--- src/rtl/alu_seq_if.sv ---
// Handshake and operand/result bundle between the issue stage, alu_seq and the consumer.
interface alu_seq_if #(
   parameter int WIDTH = 4
);
   logic                 in_valid;
   logic                 in_ready;
   logic [2:0]           op;
   logic [WIDTH-1:0]     a;
   logic [WIDTH-1:0]     b;
   logic                 out_valid;
   logic                 out_ready;
   logic [2*WIDTH-1:0]   result;
   logic                 carry;
   logic                 agb;
   logic                 aeb;
   logic                 alb;
   logic                 err;

   // ALU side: takes operands, produces results.
   modport slave (
      input  in_valid, op, a, b, out_ready,
      output in_ready, out_valid, result, carry, agb, aeb, alb, err
   );

   // Issue/consumer side: drives operands, takes results.
   modport master (
      output in_valid, op, a, b, out_ready,
      input  in_ready, out_valid, result, carry, agb, aeb, alb, err
   );
endinterface

--- src/rtl/alu_seq.sv ---
// Registered WIDTH-bit unsigned ALU with single-cycle logic/arith ops and a
// WIDTH-edge shift-add multiplier producing a 2*WIDTH-bit product.
//
// Handshake: a transfer happens on a rising edge where valid && ready are both 1.
// Input side: op/a/b are taken when in_valid && in_ready; in_ready is only high in
// IDLE with the output register free or draining. Output side: result and flags
// stay frozen while out_valid && !out_ready; out_valid drops after a taken result
// unless a new single-cycle op refills the register on the same edge.
module alu_seq #(
   parameter int WIDTH = 4
) (
   input  logic        clk,
   input  logic        rst_n,
   alu_seq_if.slave    bus,
   output logic        state_dbg
);

   localparam int CW = $clog2(WIDTH + 1);

   typedef enum logic {IDLE = 1'b0, BUSY = 1'b1} state_t;

   state_t               state;
   state_t               state_nxt;
   logic [CW-1:0]        cnt;
   logic [2*WIDTH-1:0]   mcand;
   logic [2*WIDTH-1:0]   acc;
   logic [WIDTH-1:0]     mplier;
   logic [WIDTH:0]       sum;
   logic [WIDTH:0]       diff;
   logic [2*WIDTH-1:0]   mul_step;
   logic [2*WIDTH-1:0]   op_res;
   logic                 op_carry;
   logic                 op_err;
   logic                 accept;
   logic                 is_mul;
   logic                 last_iter;

   assign sum       = {1'b0, bus.a} + {1'b0, bus.b};
   // Top bit of the widened difference is the borrow (a < b).
   assign diff      = {1'b0, bus.a} - {1'b0, bus.b};
   assign accept    = bus.in_valid && bus.in_ready;
   assign is_mul    = (bus.op == 3'b110);
   assign last_iter = (state == BUSY) && (cnt == CW'(WIDTH - 1));
   // Partial product for the current multiplier bit added into the accumulator.
   assign mul_step  = acc + (mplier[0] ? mcand : '0);

   // State register.
   always_ff @(posedge clk or negedge rst_n) begin
      if (!rst_n) state <= IDLE;
      else        state <= state_nxt;
   end

   // Next-state: only MUL leaves IDLE, BUSY always returns after WIDTH edges.
   always_comb begin
      state_nxt = state;
      case (state)
         IDLE: if (accept && is_mul) state_nxt = BUSY;
         BUSY: if (last_iter)        state_nxt = IDLE;
         default:                    state_nxt = IDLE;
      endcase
   end

   // FSM outputs: combinational accept window and state visibility.
   always_comb begin
      bus.in_ready = (state == IDLE) && (!bus.out_valid || bus.out_ready) && rst_n;
      state_dbg    = state;
   end

   // Single-cycle op results, computed straight from the presented operands.
   always_comb begin
      op_res   = '0;
      op_carry = 1'b0;
      op_err   = 1'b0;
      case (bus.op)
         3'b000: begin
            op_res   = {{WIDTH{1'b0}}, sum[WIDTH-1:0]};
            op_carry = sum[WIDTH];
         end
         3'b001: begin
            op_res   = {{WIDTH{1'b0}}, diff[WIDTH-1:0]};
            op_carry = diff[WIDTH];
         end
         3'b011:  op_res = {{WIDTH{1'b0}}, bus.a & bus.b};
         3'b100:  op_res = {{WIDTH{1'b0}}, bus.a | bus.b};
         3'b101:  op_res = {{WIDTH{1'b0}}, bus.a ^ bus.b};
         3'b111:  op_err = 1'b1;
         default: op_res = '0;
      endcase
   end

   // Result/flag registers and the shift-add multiplier datapath.
   always_ff @(posedge clk or negedge rst_n) begin
      if (!rst_n) begin
         bus.out_valid <= 1'b0;
         bus.result    <= '0;
         bus.carry     <= 1'b0;
         bus.agb       <= 1'b0;
         bus.aeb       <= 1'b0;
         bus.alb       <= 1'b0;
         bus.err       <= 1'b0;
         cnt           <= '0;
         acc           <= '0;
         mcand         <= '0;
         mplier        <= '0;
      end else if (accept) begin
         bus.agb <= (bus.a > bus.b);
         bus.aeb <= (bus.a == bus.b);
         bus.alb <= (bus.a < bus.b);
         if (is_mul) begin
            bus.out_valid <= 1'b0;
            bus.carry     <= 1'b0;
            bus.err       <= 1'b0;
            cnt           <= '0;
            acc           <= '0;
            mcand         <= {{WIDTH{1'b0}}, bus.a};
            mplier        <= bus.b;
         end else begin
            bus.out_valid <= 1'b1;
            bus.result    <= op_res;
            bus.carry     <= op_carry;
            bus.err       <= op_err;
         end
      end else if (state == BUSY) begin
         if (last_iter) begin
            bus.result    <= mul_step;
            bus.out_valid <= 1'b1;
            cnt           <= '0;
         end else begin
            acc    <= mul_step;
            mcand  <= mcand << 1;
            mplier <= mplier >> 1;
            cnt    <= cnt + CW'(1);
         end
      end else if (bus.out_ready) begin
         bus.out_valid <= 1'b0;
      end
   end

endmodule
--- src/flat_wrapper.sv ---
// flat-port wrapper written by rule: the top's interface ports become plain ports
module alu_seq_flat 
#(
   parameter int WIDTH = 4
)
  (clk, rst_n, state_dbg, bus_in_valid, bus_op, bus_a, bus_b, bus_out_ready, bus_in_ready, bus_out_valid, bus_result, bus_carry, bus_agb, bus_aeb, bus_alb, bus_err);
  alu_seq_if #(.WIDTH(WIDTH)) bus_i ();
  input  logic clk;
  input  logic rst_n;
  output logic state_dbg;
  input wire logic [$bits(bus_i.in_valid)-1:0] bus_in_valid;
  input wire logic [$bits(bus_i.op)-1:0] bus_op;
  input wire logic [$bits(bus_i.a)-1:0] bus_a;
  input wire logic [$bits(bus_i.b)-1:0] bus_b;
  input wire logic [$bits(bus_i.out_ready)-1:0] bus_out_ready;
  output wire logic [$bits(bus_i.in_ready)-1:0] bus_in_ready;
  output wire logic [$bits(bus_i.out_valid)-1:0] bus_out_valid;
  output wire logic [$bits(bus_i.result)-1:0] bus_result;
  output wire logic [$bits(bus_i.carry)-1:0] bus_carry;
  output wire logic [$bits(bus_i.agb)-1:0] bus_agb;
  output wire logic [$bits(bus_i.aeb)-1:0] bus_aeb;
  output wire logic [$bits(bus_i.alb)-1:0] bus_alb;
  output wire logic [$bits(bus_i.err)-1:0] bus_err;
  assign bus_i.in_valid = bus_in_valid;
  assign bus_i.op = bus_op;
  assign bus_i.a = bus_a;
  assign bus_i.b = bus_b;
  assign bus_i.out_ready = bus_out_ready;
  assign bus_in_ready = bus_i.in_ready;
  assign bus_out_valid = bus_i.out_valid;
  assign bus_result = bus_i.result;
  assign bus_carry = bus_i.carry;
  assign bus_agb = bus_i.agb;
  assign bus_aeb = bus_i.aeb;
  assign bus_alb = bus_i.alb;
  assign bus_err = bus_i.err;
  alu_seq #(.WIDTH(WIDTH)) u_core (.clk(clk), .rst_n(rst_n), .bus(bus_i), .state_dbg(state_dbg));
endmodule
--- config.mk ---
export PLATFORM = asap7
export DESIGN_NAME = alu_seq_flat
export DESIGN_NICKNAME = d
export VERILOG_FILES = /design/src/rtl/alu_seq_if.sv /design/src/rtl/alu_seq.sv /design/src/flat_wrapper.sv
export SDC_FILE = /design/constraint.sdc
export NUM_CORES = 1
export LEC_CHECK = 0
export BUFFER_PORTS_ARGS = -buffer_cell BUFx3_ASAP7_75t_R
export CORE_UTILIZATION = 35
export CORNER = WC
export DETAILED_ROUTE_END_ITERATION = 7
export GPL_TIMING_DRIVEN = 0
export PLACE_DENSITY = 0.59
export RECOVER_POWER = 25
export SLEW_MARGIN = 10
export SYNTH_ARGS = -nofsm -noshare
export SYNTH_HDL_FRONTEND = slang
export SYNTH_SLANG_ARGS = --single-unit
--- constraint.sdc ---
# times in ps, capacitances in fF
create_clock -name clk -period 1090 [get_ports clk]
set_clock_uncertainty 10 [all_clocks]
set_input_delay 109 -clock clk [delete_from_list [all_inputs] [get_ports clk]]
set_output_delay 109 -clock clk [all_outputs]
set_load 2 [all_outputs]
==> results of run 1 <==
==> state kept, by name, summed over array words and instances (netlist names) <==
name	cells
u_core.bus.alb	1
u_core.bus.agb	1
u_core.mplier	4
u_core.acc	8
u_core.bus.err	1
u_core.mcand	8
u_core.bus.result	8
u_core.state_dbg	1
u_core.bus.out_valid	1
u_core.bus.aeb	1
u_core.bus.carry	1
u_core.cnt	3
==> logic make-up (layout without fill, tap and decap cells) <==
kind of cell    count (synthesis)  count (layout)  share of synthesized area
buf+inv                        62              98                     0.0904
xor+xnor                       14              14                     0.0558
fa+ha+maj                      13              13                     0.0512
other cells                     1              38                    0.00108
flops                          38              38                      0.356
simple gates                   90              90                      0.205
compound gates                 85              85                      0.240
==> worst max-delay path: stages (launching register included) <==
cell and delay (ps):
DFFASRHQNx1 124, BUFx2 68, BUFx2 63, OR3x1 57, INVx1 22, FAx1 35
AO221x1 62, NAND3x1 48, AND5x1 68, AO221x2 33
==> routing by layer <==
layer | track usage | up-vias
M7 | 0 | -
M6 | 0 | 0
M5 | 0.0156 | 0
M4 | 0.0168 | 17
M3 | 0.130 | 133
M2 | 0.158 | 1686
M1 | - | 1141
==> path summary, 6_finish.rpt <==
kind | endpoint | slack, ps | from | depth (start not counted)
setup / recovery | u_core.acc[6]$_DFFE_PN0P_ | 472 | u_core.mplier[0]$_DFFE_PN0P_ | 9
hold / removal | u_core.bus.out_valid$_DFFE_PN0P_ | 43 | bus_out_ready | 3
setup reg to reg | u_core.acc[6]$_DFFE_PN0P_ | 472 | u_core.mplier[0]$_DFFE_PN0P_ | 9
hold reg to reg | u_core.bus.agb$_DFFE_PN0P_ | 71 | u_core.bus.agb$_DFFE_PN0P_ | 1
max in group asynchronous | u_core.bus.result[6]$_DFFE_PN0P_ | 945 | rst_n | 1
min in group asynchronous | u_core.mcand[6]$_DFFE_PN0P_ | 67 | rst_n | 1
==> layout make-up <==
type	count	area, µm²
Clock inverter	3	0.248
Tie cell	38	1.66
Multi-Input combinational cell	202	22.4
Inverter	42	1.85
Timing Repair Buffer	28	2.43
Fill cell	622	65.0
Clock buffer	5	0.510
Tap cell	78	2.27
Buffer	20	1.81
Sequential cell	38	14.4
==> where the power goes <==
part           total (µW)  leakage (µW)  switching [µW]  internal [µW]
Combinational         136         0.349            67.0           68.4
Sequential           62.5        0.0858            12.0           50.4
Clock                19.8        0.0121            12.2           7.59
Total                 218         0.446            91.2            126
==> cell usage after synthesis (9+ instances only) <==
cell         instances
AND2x2              14
AND3x1              17
AO21x1              28
AOI21x1              9
BUFx2               12
DFFASRHQNx1         38
INVx1               41
NAND2x1             15
OAI21x1              9
OR2x2                9
OR3x1               10
XNOR2x2             12
==> stage by stage <==
stage	setup slack, ps	power (µW)	instance area [µm²]
floorplan	505	175	42.1
global placement	447	199	46.8
detailed placement	446	200	46.8
CTS	472	219	47.6
global route	450	228	47.6
finish	472	218	47.6
==> metrics, run 1 <==
Area Overhead vs Synth=17.5%; initial DRC count=112; Worst Setup End Kind=register; Finished Layout Cells=454; clock-pin slew on the worst setup and hold paths=39 ps; worst vdd ir=0.00229 V; number of distinct library cells after synthesis=38; kind of critical path=register to register; wire length on M2=349 µm; Post-Route Setup TNS=0 ps; FFs w/ async S/R, synth=1.00; RSZ-0062 raised after global routing=false; Clock Latency Late Sink=83 ps; f_max=1.62 GHz; Vias=2977; sequential share of the synthesized area=0.356; fin util=0.422; htree depth=2; CP Data Arrival Time=665 ps; synthesis-stage register bit count=38; io pins=31; Worst slew margin=0.152; status=completed; die span in x=12.8 µm; Initial Util=0.359; Post-Syn Area=40.5 µm²; num rows=39; min cycle time layout=618 ps; M3 wire length=417 µm; first-pass GRT wire length=1390 µm; ANT cells=0; final hold vios=0; Highest Signal Layer=M5; drt first pass iters=4; TritonCTS clock tree=done; DP Cell Count=446; CTS max path bufs=2; total CTS buffers=5; largest net degree at the start of global routing=40; synth warn=1; Pwr Density=4580 nW/µm²; leakage=0.446 µW; cells after synthesis=303; most common cell after layout, fill and taps aside=INVx1; share of layout cells above drive strength 1=0.319; GPL Wtd Cong=0.532; final period utilization=0.567; Area contributors post-synth=DFFASRHQNx1, AO21x1, XNOR2x2; CORE AREA=113 µm²; most frequent cells in the layout=INVx1, DFFASRHQNx1, TIEHIx1, BUFx3, AO21x1; vias per cell=6.56; Antenna Nets Post-Route=0; Worst Max-Slew Pin Slew=271 ps; Hold Buf Count CTS=0; Die H=12.8 µm; Setup Buffers After CTS=0; Critical Path RT=1137 ps; final setup fails=0; die area=163 µm²; WL M4=60 µm; port buffer count=28; Worst Path Max Fanout=10; Mapped Avg Cell Area=0.134 µm²; detailed placer's ending HPWL=633 µm; final WL=840 µm; GRT Util Overall=0.0655; overflow left after global routing=0; Num Clock Sinks=38; Root Buffer=BUFx4; Final Max Tran Viols=0; NumNets Final=395; # DRC=0; MaxCap Viol Count=0; vias in the first global route=2829; largest area contributor in the netlist=DFFASRHQNx1; startpoint types=register; top_reg_cell synth=DFFASRHQNx1; # resized after CTS=0; Worst Hold Class=primary input to register; Min Hold Slack=43.0 ps; wire length per cell=1.85 µm; top-area cell type share of the netlist area=0.356
Note: power is estimated with default switching activity, not from simulation.
==> inputs of run 2 (changes only) <==
--- a/config.mk
+++ b/config.mk
@@ -5,6 +5,7 @@
 export SDC_FILE = /design/constraint.sdc
 export NUM_CORES = 1
 export LEC_CHECK = 0
+export ABC_AREA = 1
 export BUFFER_PORTS_ARGS = -buffer_cell BUFx3_ASAP7_75t_R
 export CORE_UTILIZATION = 35
 export CORNER = WC
==> constraint.sdc (replaced) <==
# times in ps, capacitances in fF
create_clock -name clk -period 600 [get_ports clk]
set_clock_uncertainty 10 [all_clocks]
set_input_delay 60 -clock clk [delete_from_list [all_inputs] [get_ports clk]]
set_output_delay 60 -clock clk [all_outputs]
set_load 2 [all_outputs]
==> metrics, run 2 <==
status=completed; Largest regs=u_core.acc x8, u_core.bus.result x8, u_core.mcand x8; f_max=1.81 GHz (+12%); clock-pin slew on the worst setup and hold paths=40 ps (about the same); worst vdd ir=0.00213 V (-6.8%); port buffer count=30 (+7.1%); Worst Path Max Fanout=10 (unchanged); Post-Syn Area=39.8 µm² (-1.6%); most frequent cells in the layout=INVx1, DFFASRHQNx1, TIEHIx1, NOR2x1, BUFx3; largest area contributor in the netlist=DFFASRHQNx1; Antenna Nets Post-Route=0 (unchanged); Root Buffer=BUFx4; most frequent cells after synthesis=INVx1, DFFASRHQNx1, NOR2x1, NAND2x1, OAI21x1; Post-Route Setup TNS=0 ps (unchanged); Layout fillers=593 (-4.7%); top-area cell type share of the netlist area=0.362 (+0.00573); detailed placer's ending HPWL=604 µm (-4.6%); largest family of logic cells by synthesized area=compound AO/OA/AOI/OAI gates; Worst slew margin=0.437 (+0.285); initial DRC count=37 (-67%); number of distinct library cells after synthesis=31 (-18%); Worst Max-Slew Pin Slew=180 ps (-91.3 ps); GPL Wtd Cong=0.543 (+2.1%); Mapped Avg Cell Area=0.129 µm² (-3.2%); simple-gate share of the synthesized area=0.231 (+0.0253); CTS max path bufs=2 (unchanged); Vias=2829 (-5.0%); TritonCTS clock tree=done; io pins=31 (unchanged); final hold vios=0 (unchanged); Area contributors post-synth=DFFASRHQNx1, NOR2x1, OAI21x1; drt first pass iters=2 (-2); vias per cell=6.10 (-7.0%); top_reg_cell synth=DFFASRHQNx1; # DRC=0 (unchanged); Clock Latency Late Sink=83 ps (about the same); startpoint types=register; NumNets Final=405 (+2.5%); Worst Hold Class=primary input to async pin; final setup fails=0 (unchanged); Final Max Tran Viols=0 (unchanged); num rows=39 (unchanged); top-count cell post-synth=INVx1; fin util=0.422 (about the same); largest net degree at the start of global routing=40 (unchanged); overflow left after global routing=0 (unchanged); xor/xnor share of the synthesized area=0.0362 (-0.0196); Die H=12.7 µm (-0.67%); share of layout cells above drive strength 1=0.212 (-0.107); FFs w/ async S/R, synth=1.00 (unchanged); DP Cell Count=453 (+1.6%); final period utilization=0.923 (+0.356); RSZ-0062 raised after global routing=false; area fraction in compound gates after synthesis=0.258 (+0.0174); Area Overhead vs Synth=18.8%; Placement Cell Area=46.3 µm² (-1.0%); final WL=784 µm (-6.7%); ANT cells=0 (unchanged); htree depth=2 (unchanged); Finished Layout Cells=464 (+2.2%); leakage=0.458 µW (+2.5%); GRT Util Overall=0.0608 (-0.00475); Pwr Total=327 µW (+50%); Critical Path RT=644 ps (-493 ps); Initial Util=0.356 (-0.00390); CP Data Arrival Time=597 ps (-67 ps); adder-cell share of the synthesized area=0.0256 (-0.0255); min cycle time layout=554 ps (-64.2 ps); sequential share of the synthesized area=0.362 (+0.00573); synth warn=1 (unchanged); Pwr Density=6910 nW/µm² (+51%); Worst Setup End Kind=register; synthesis-stage register bit count=38 (unchanged); MaxCap Viol Count=0 (unchanged); kind of critical path=register to register; first-pass GRT wire length=1270 µm (-8.6%); total CTS buffers=5 (unchanged); vias in the first global route=2580 (-8.8%); die span in x=12.7 µm (-0.67%); Final Instance Area=47.3 µm² (-0.49%); wire length per cell=1.69 µm (-8.7%); die area=160 µm² (-1.3%); most common cell after layout, fill and taps aside=INVx1; cells after synthesis=308 (+1.7%); CORE AREA=112 µm² (-0.51%); Num Clock Sinks=38 (unchanged)
run 2: changes by cell type in the layout (fill, tap and decap cells not counted), moves of 10 or more:
cell	change
NAND2x1	+12
NOR2x1	+26
AOI21x1	+10
OAI21x1	+16
INVx1	+16
XNOR2x2	-10
run 2: repair_timing:
action	in CTS	in global routing
endpoints found under the hold margin	38	2
setup buffers	0	0
gates resized for setup	0	0
hold buffers	1	2
endpoints found under the setup margin	0	0
run 2: logic make-up after synthesis:
family          after synthesis
compound gates               92
xor+xnor                      9
fa+ha+maj                     5
buf+inv                      67
flops                        38
other cells                   1
simple gates                 96
run 2: metrics by stage:
step	worst slack [ps]	hold slack, ps
global placement	0.341	74.3
finish	46.2	10.8
CTS	40.5	0.152
floorplan	104	21.8
detailed placement	-1.09	74.5
global route	10.5	11.4
run 2: routing by layer:
| metal | global-route usage | routed length (µm) | vias up |
|---|---|---|---|
| M1 | - | - | 1101 |
| M2 | 0.146 | 341 | 1598 |
| M3 | 0.119 | 382 | 113 |
| M4 | 0.0182 | 45 | 17 |
| M5 | 0.0137 | 15 | 0 |
| M6 | 0 | 0 | 0 |
| M7 | 0 | 0 | - |
run 2: final timing paths:
path,start,endpoint,slack (ps),cells past startpoint
max,u_core.mplier[0]$_DFFE_PN0P_,u_core.bus.result[3]$_DFFE_PN0P_,46,9
min,rst_n,u_core.acc[7]$_DFFE_PN0P_,11,2
max reg2reg,u_core.mplier[0]$_DFFE_PN0P_,u_core.bus.result[3]$_DFFE_PN0P_,46,9
min reg2reg,u_core.bus.result[0]$_DFFE_PN0P_,u_core.bus.result[0]$_DFFE_PN0P_,73,1
max in group asynchronous,rst_n,u_core.bus.carry$_DFFE_PN0P_,522,2
min in group clk,bus_op[0],u_core.bus.err$_DFFE_PN0P_,15,3
run 2: where the power goes:
part	internal (µW)	leakage (µW)	switching [µW]
Clock	13.8	0.0121	22.1
Combinational	73.5	0.362	109
Sequential	89.5	0.0837	19.3
run 2: critical path, stage by stage, from the launching register on:
cell and delay [ps]:
DFFASRHQNx1 112, BUFx3 63, NOR3x1 34, NOR2x1 42, NAND2x1 23, OAI21x1 43, FAx1 112, INVx1 36
OAI22x1 27, AOI21x1 24
run 2: layout make-up:
class | count | area, µm² | area share
multi-input cells | 202 | 21.9 | 0.463
clock inverters | 3 | 0.248 | 0.00524
well taps | 78 | 2.27 | 0.0481
flip-flops and latches | 38 | 14.4 | 0.304
repair buffers | 33 | 2.84 | 0.0601
inverters | 59 | 2.65 | 0.0561
plain buffers | 8 | 0.816 | 0.0173
clock buffers | 5 | 0.510 | 0.0108
tie cells | 38 | 1.66 | 0.0351
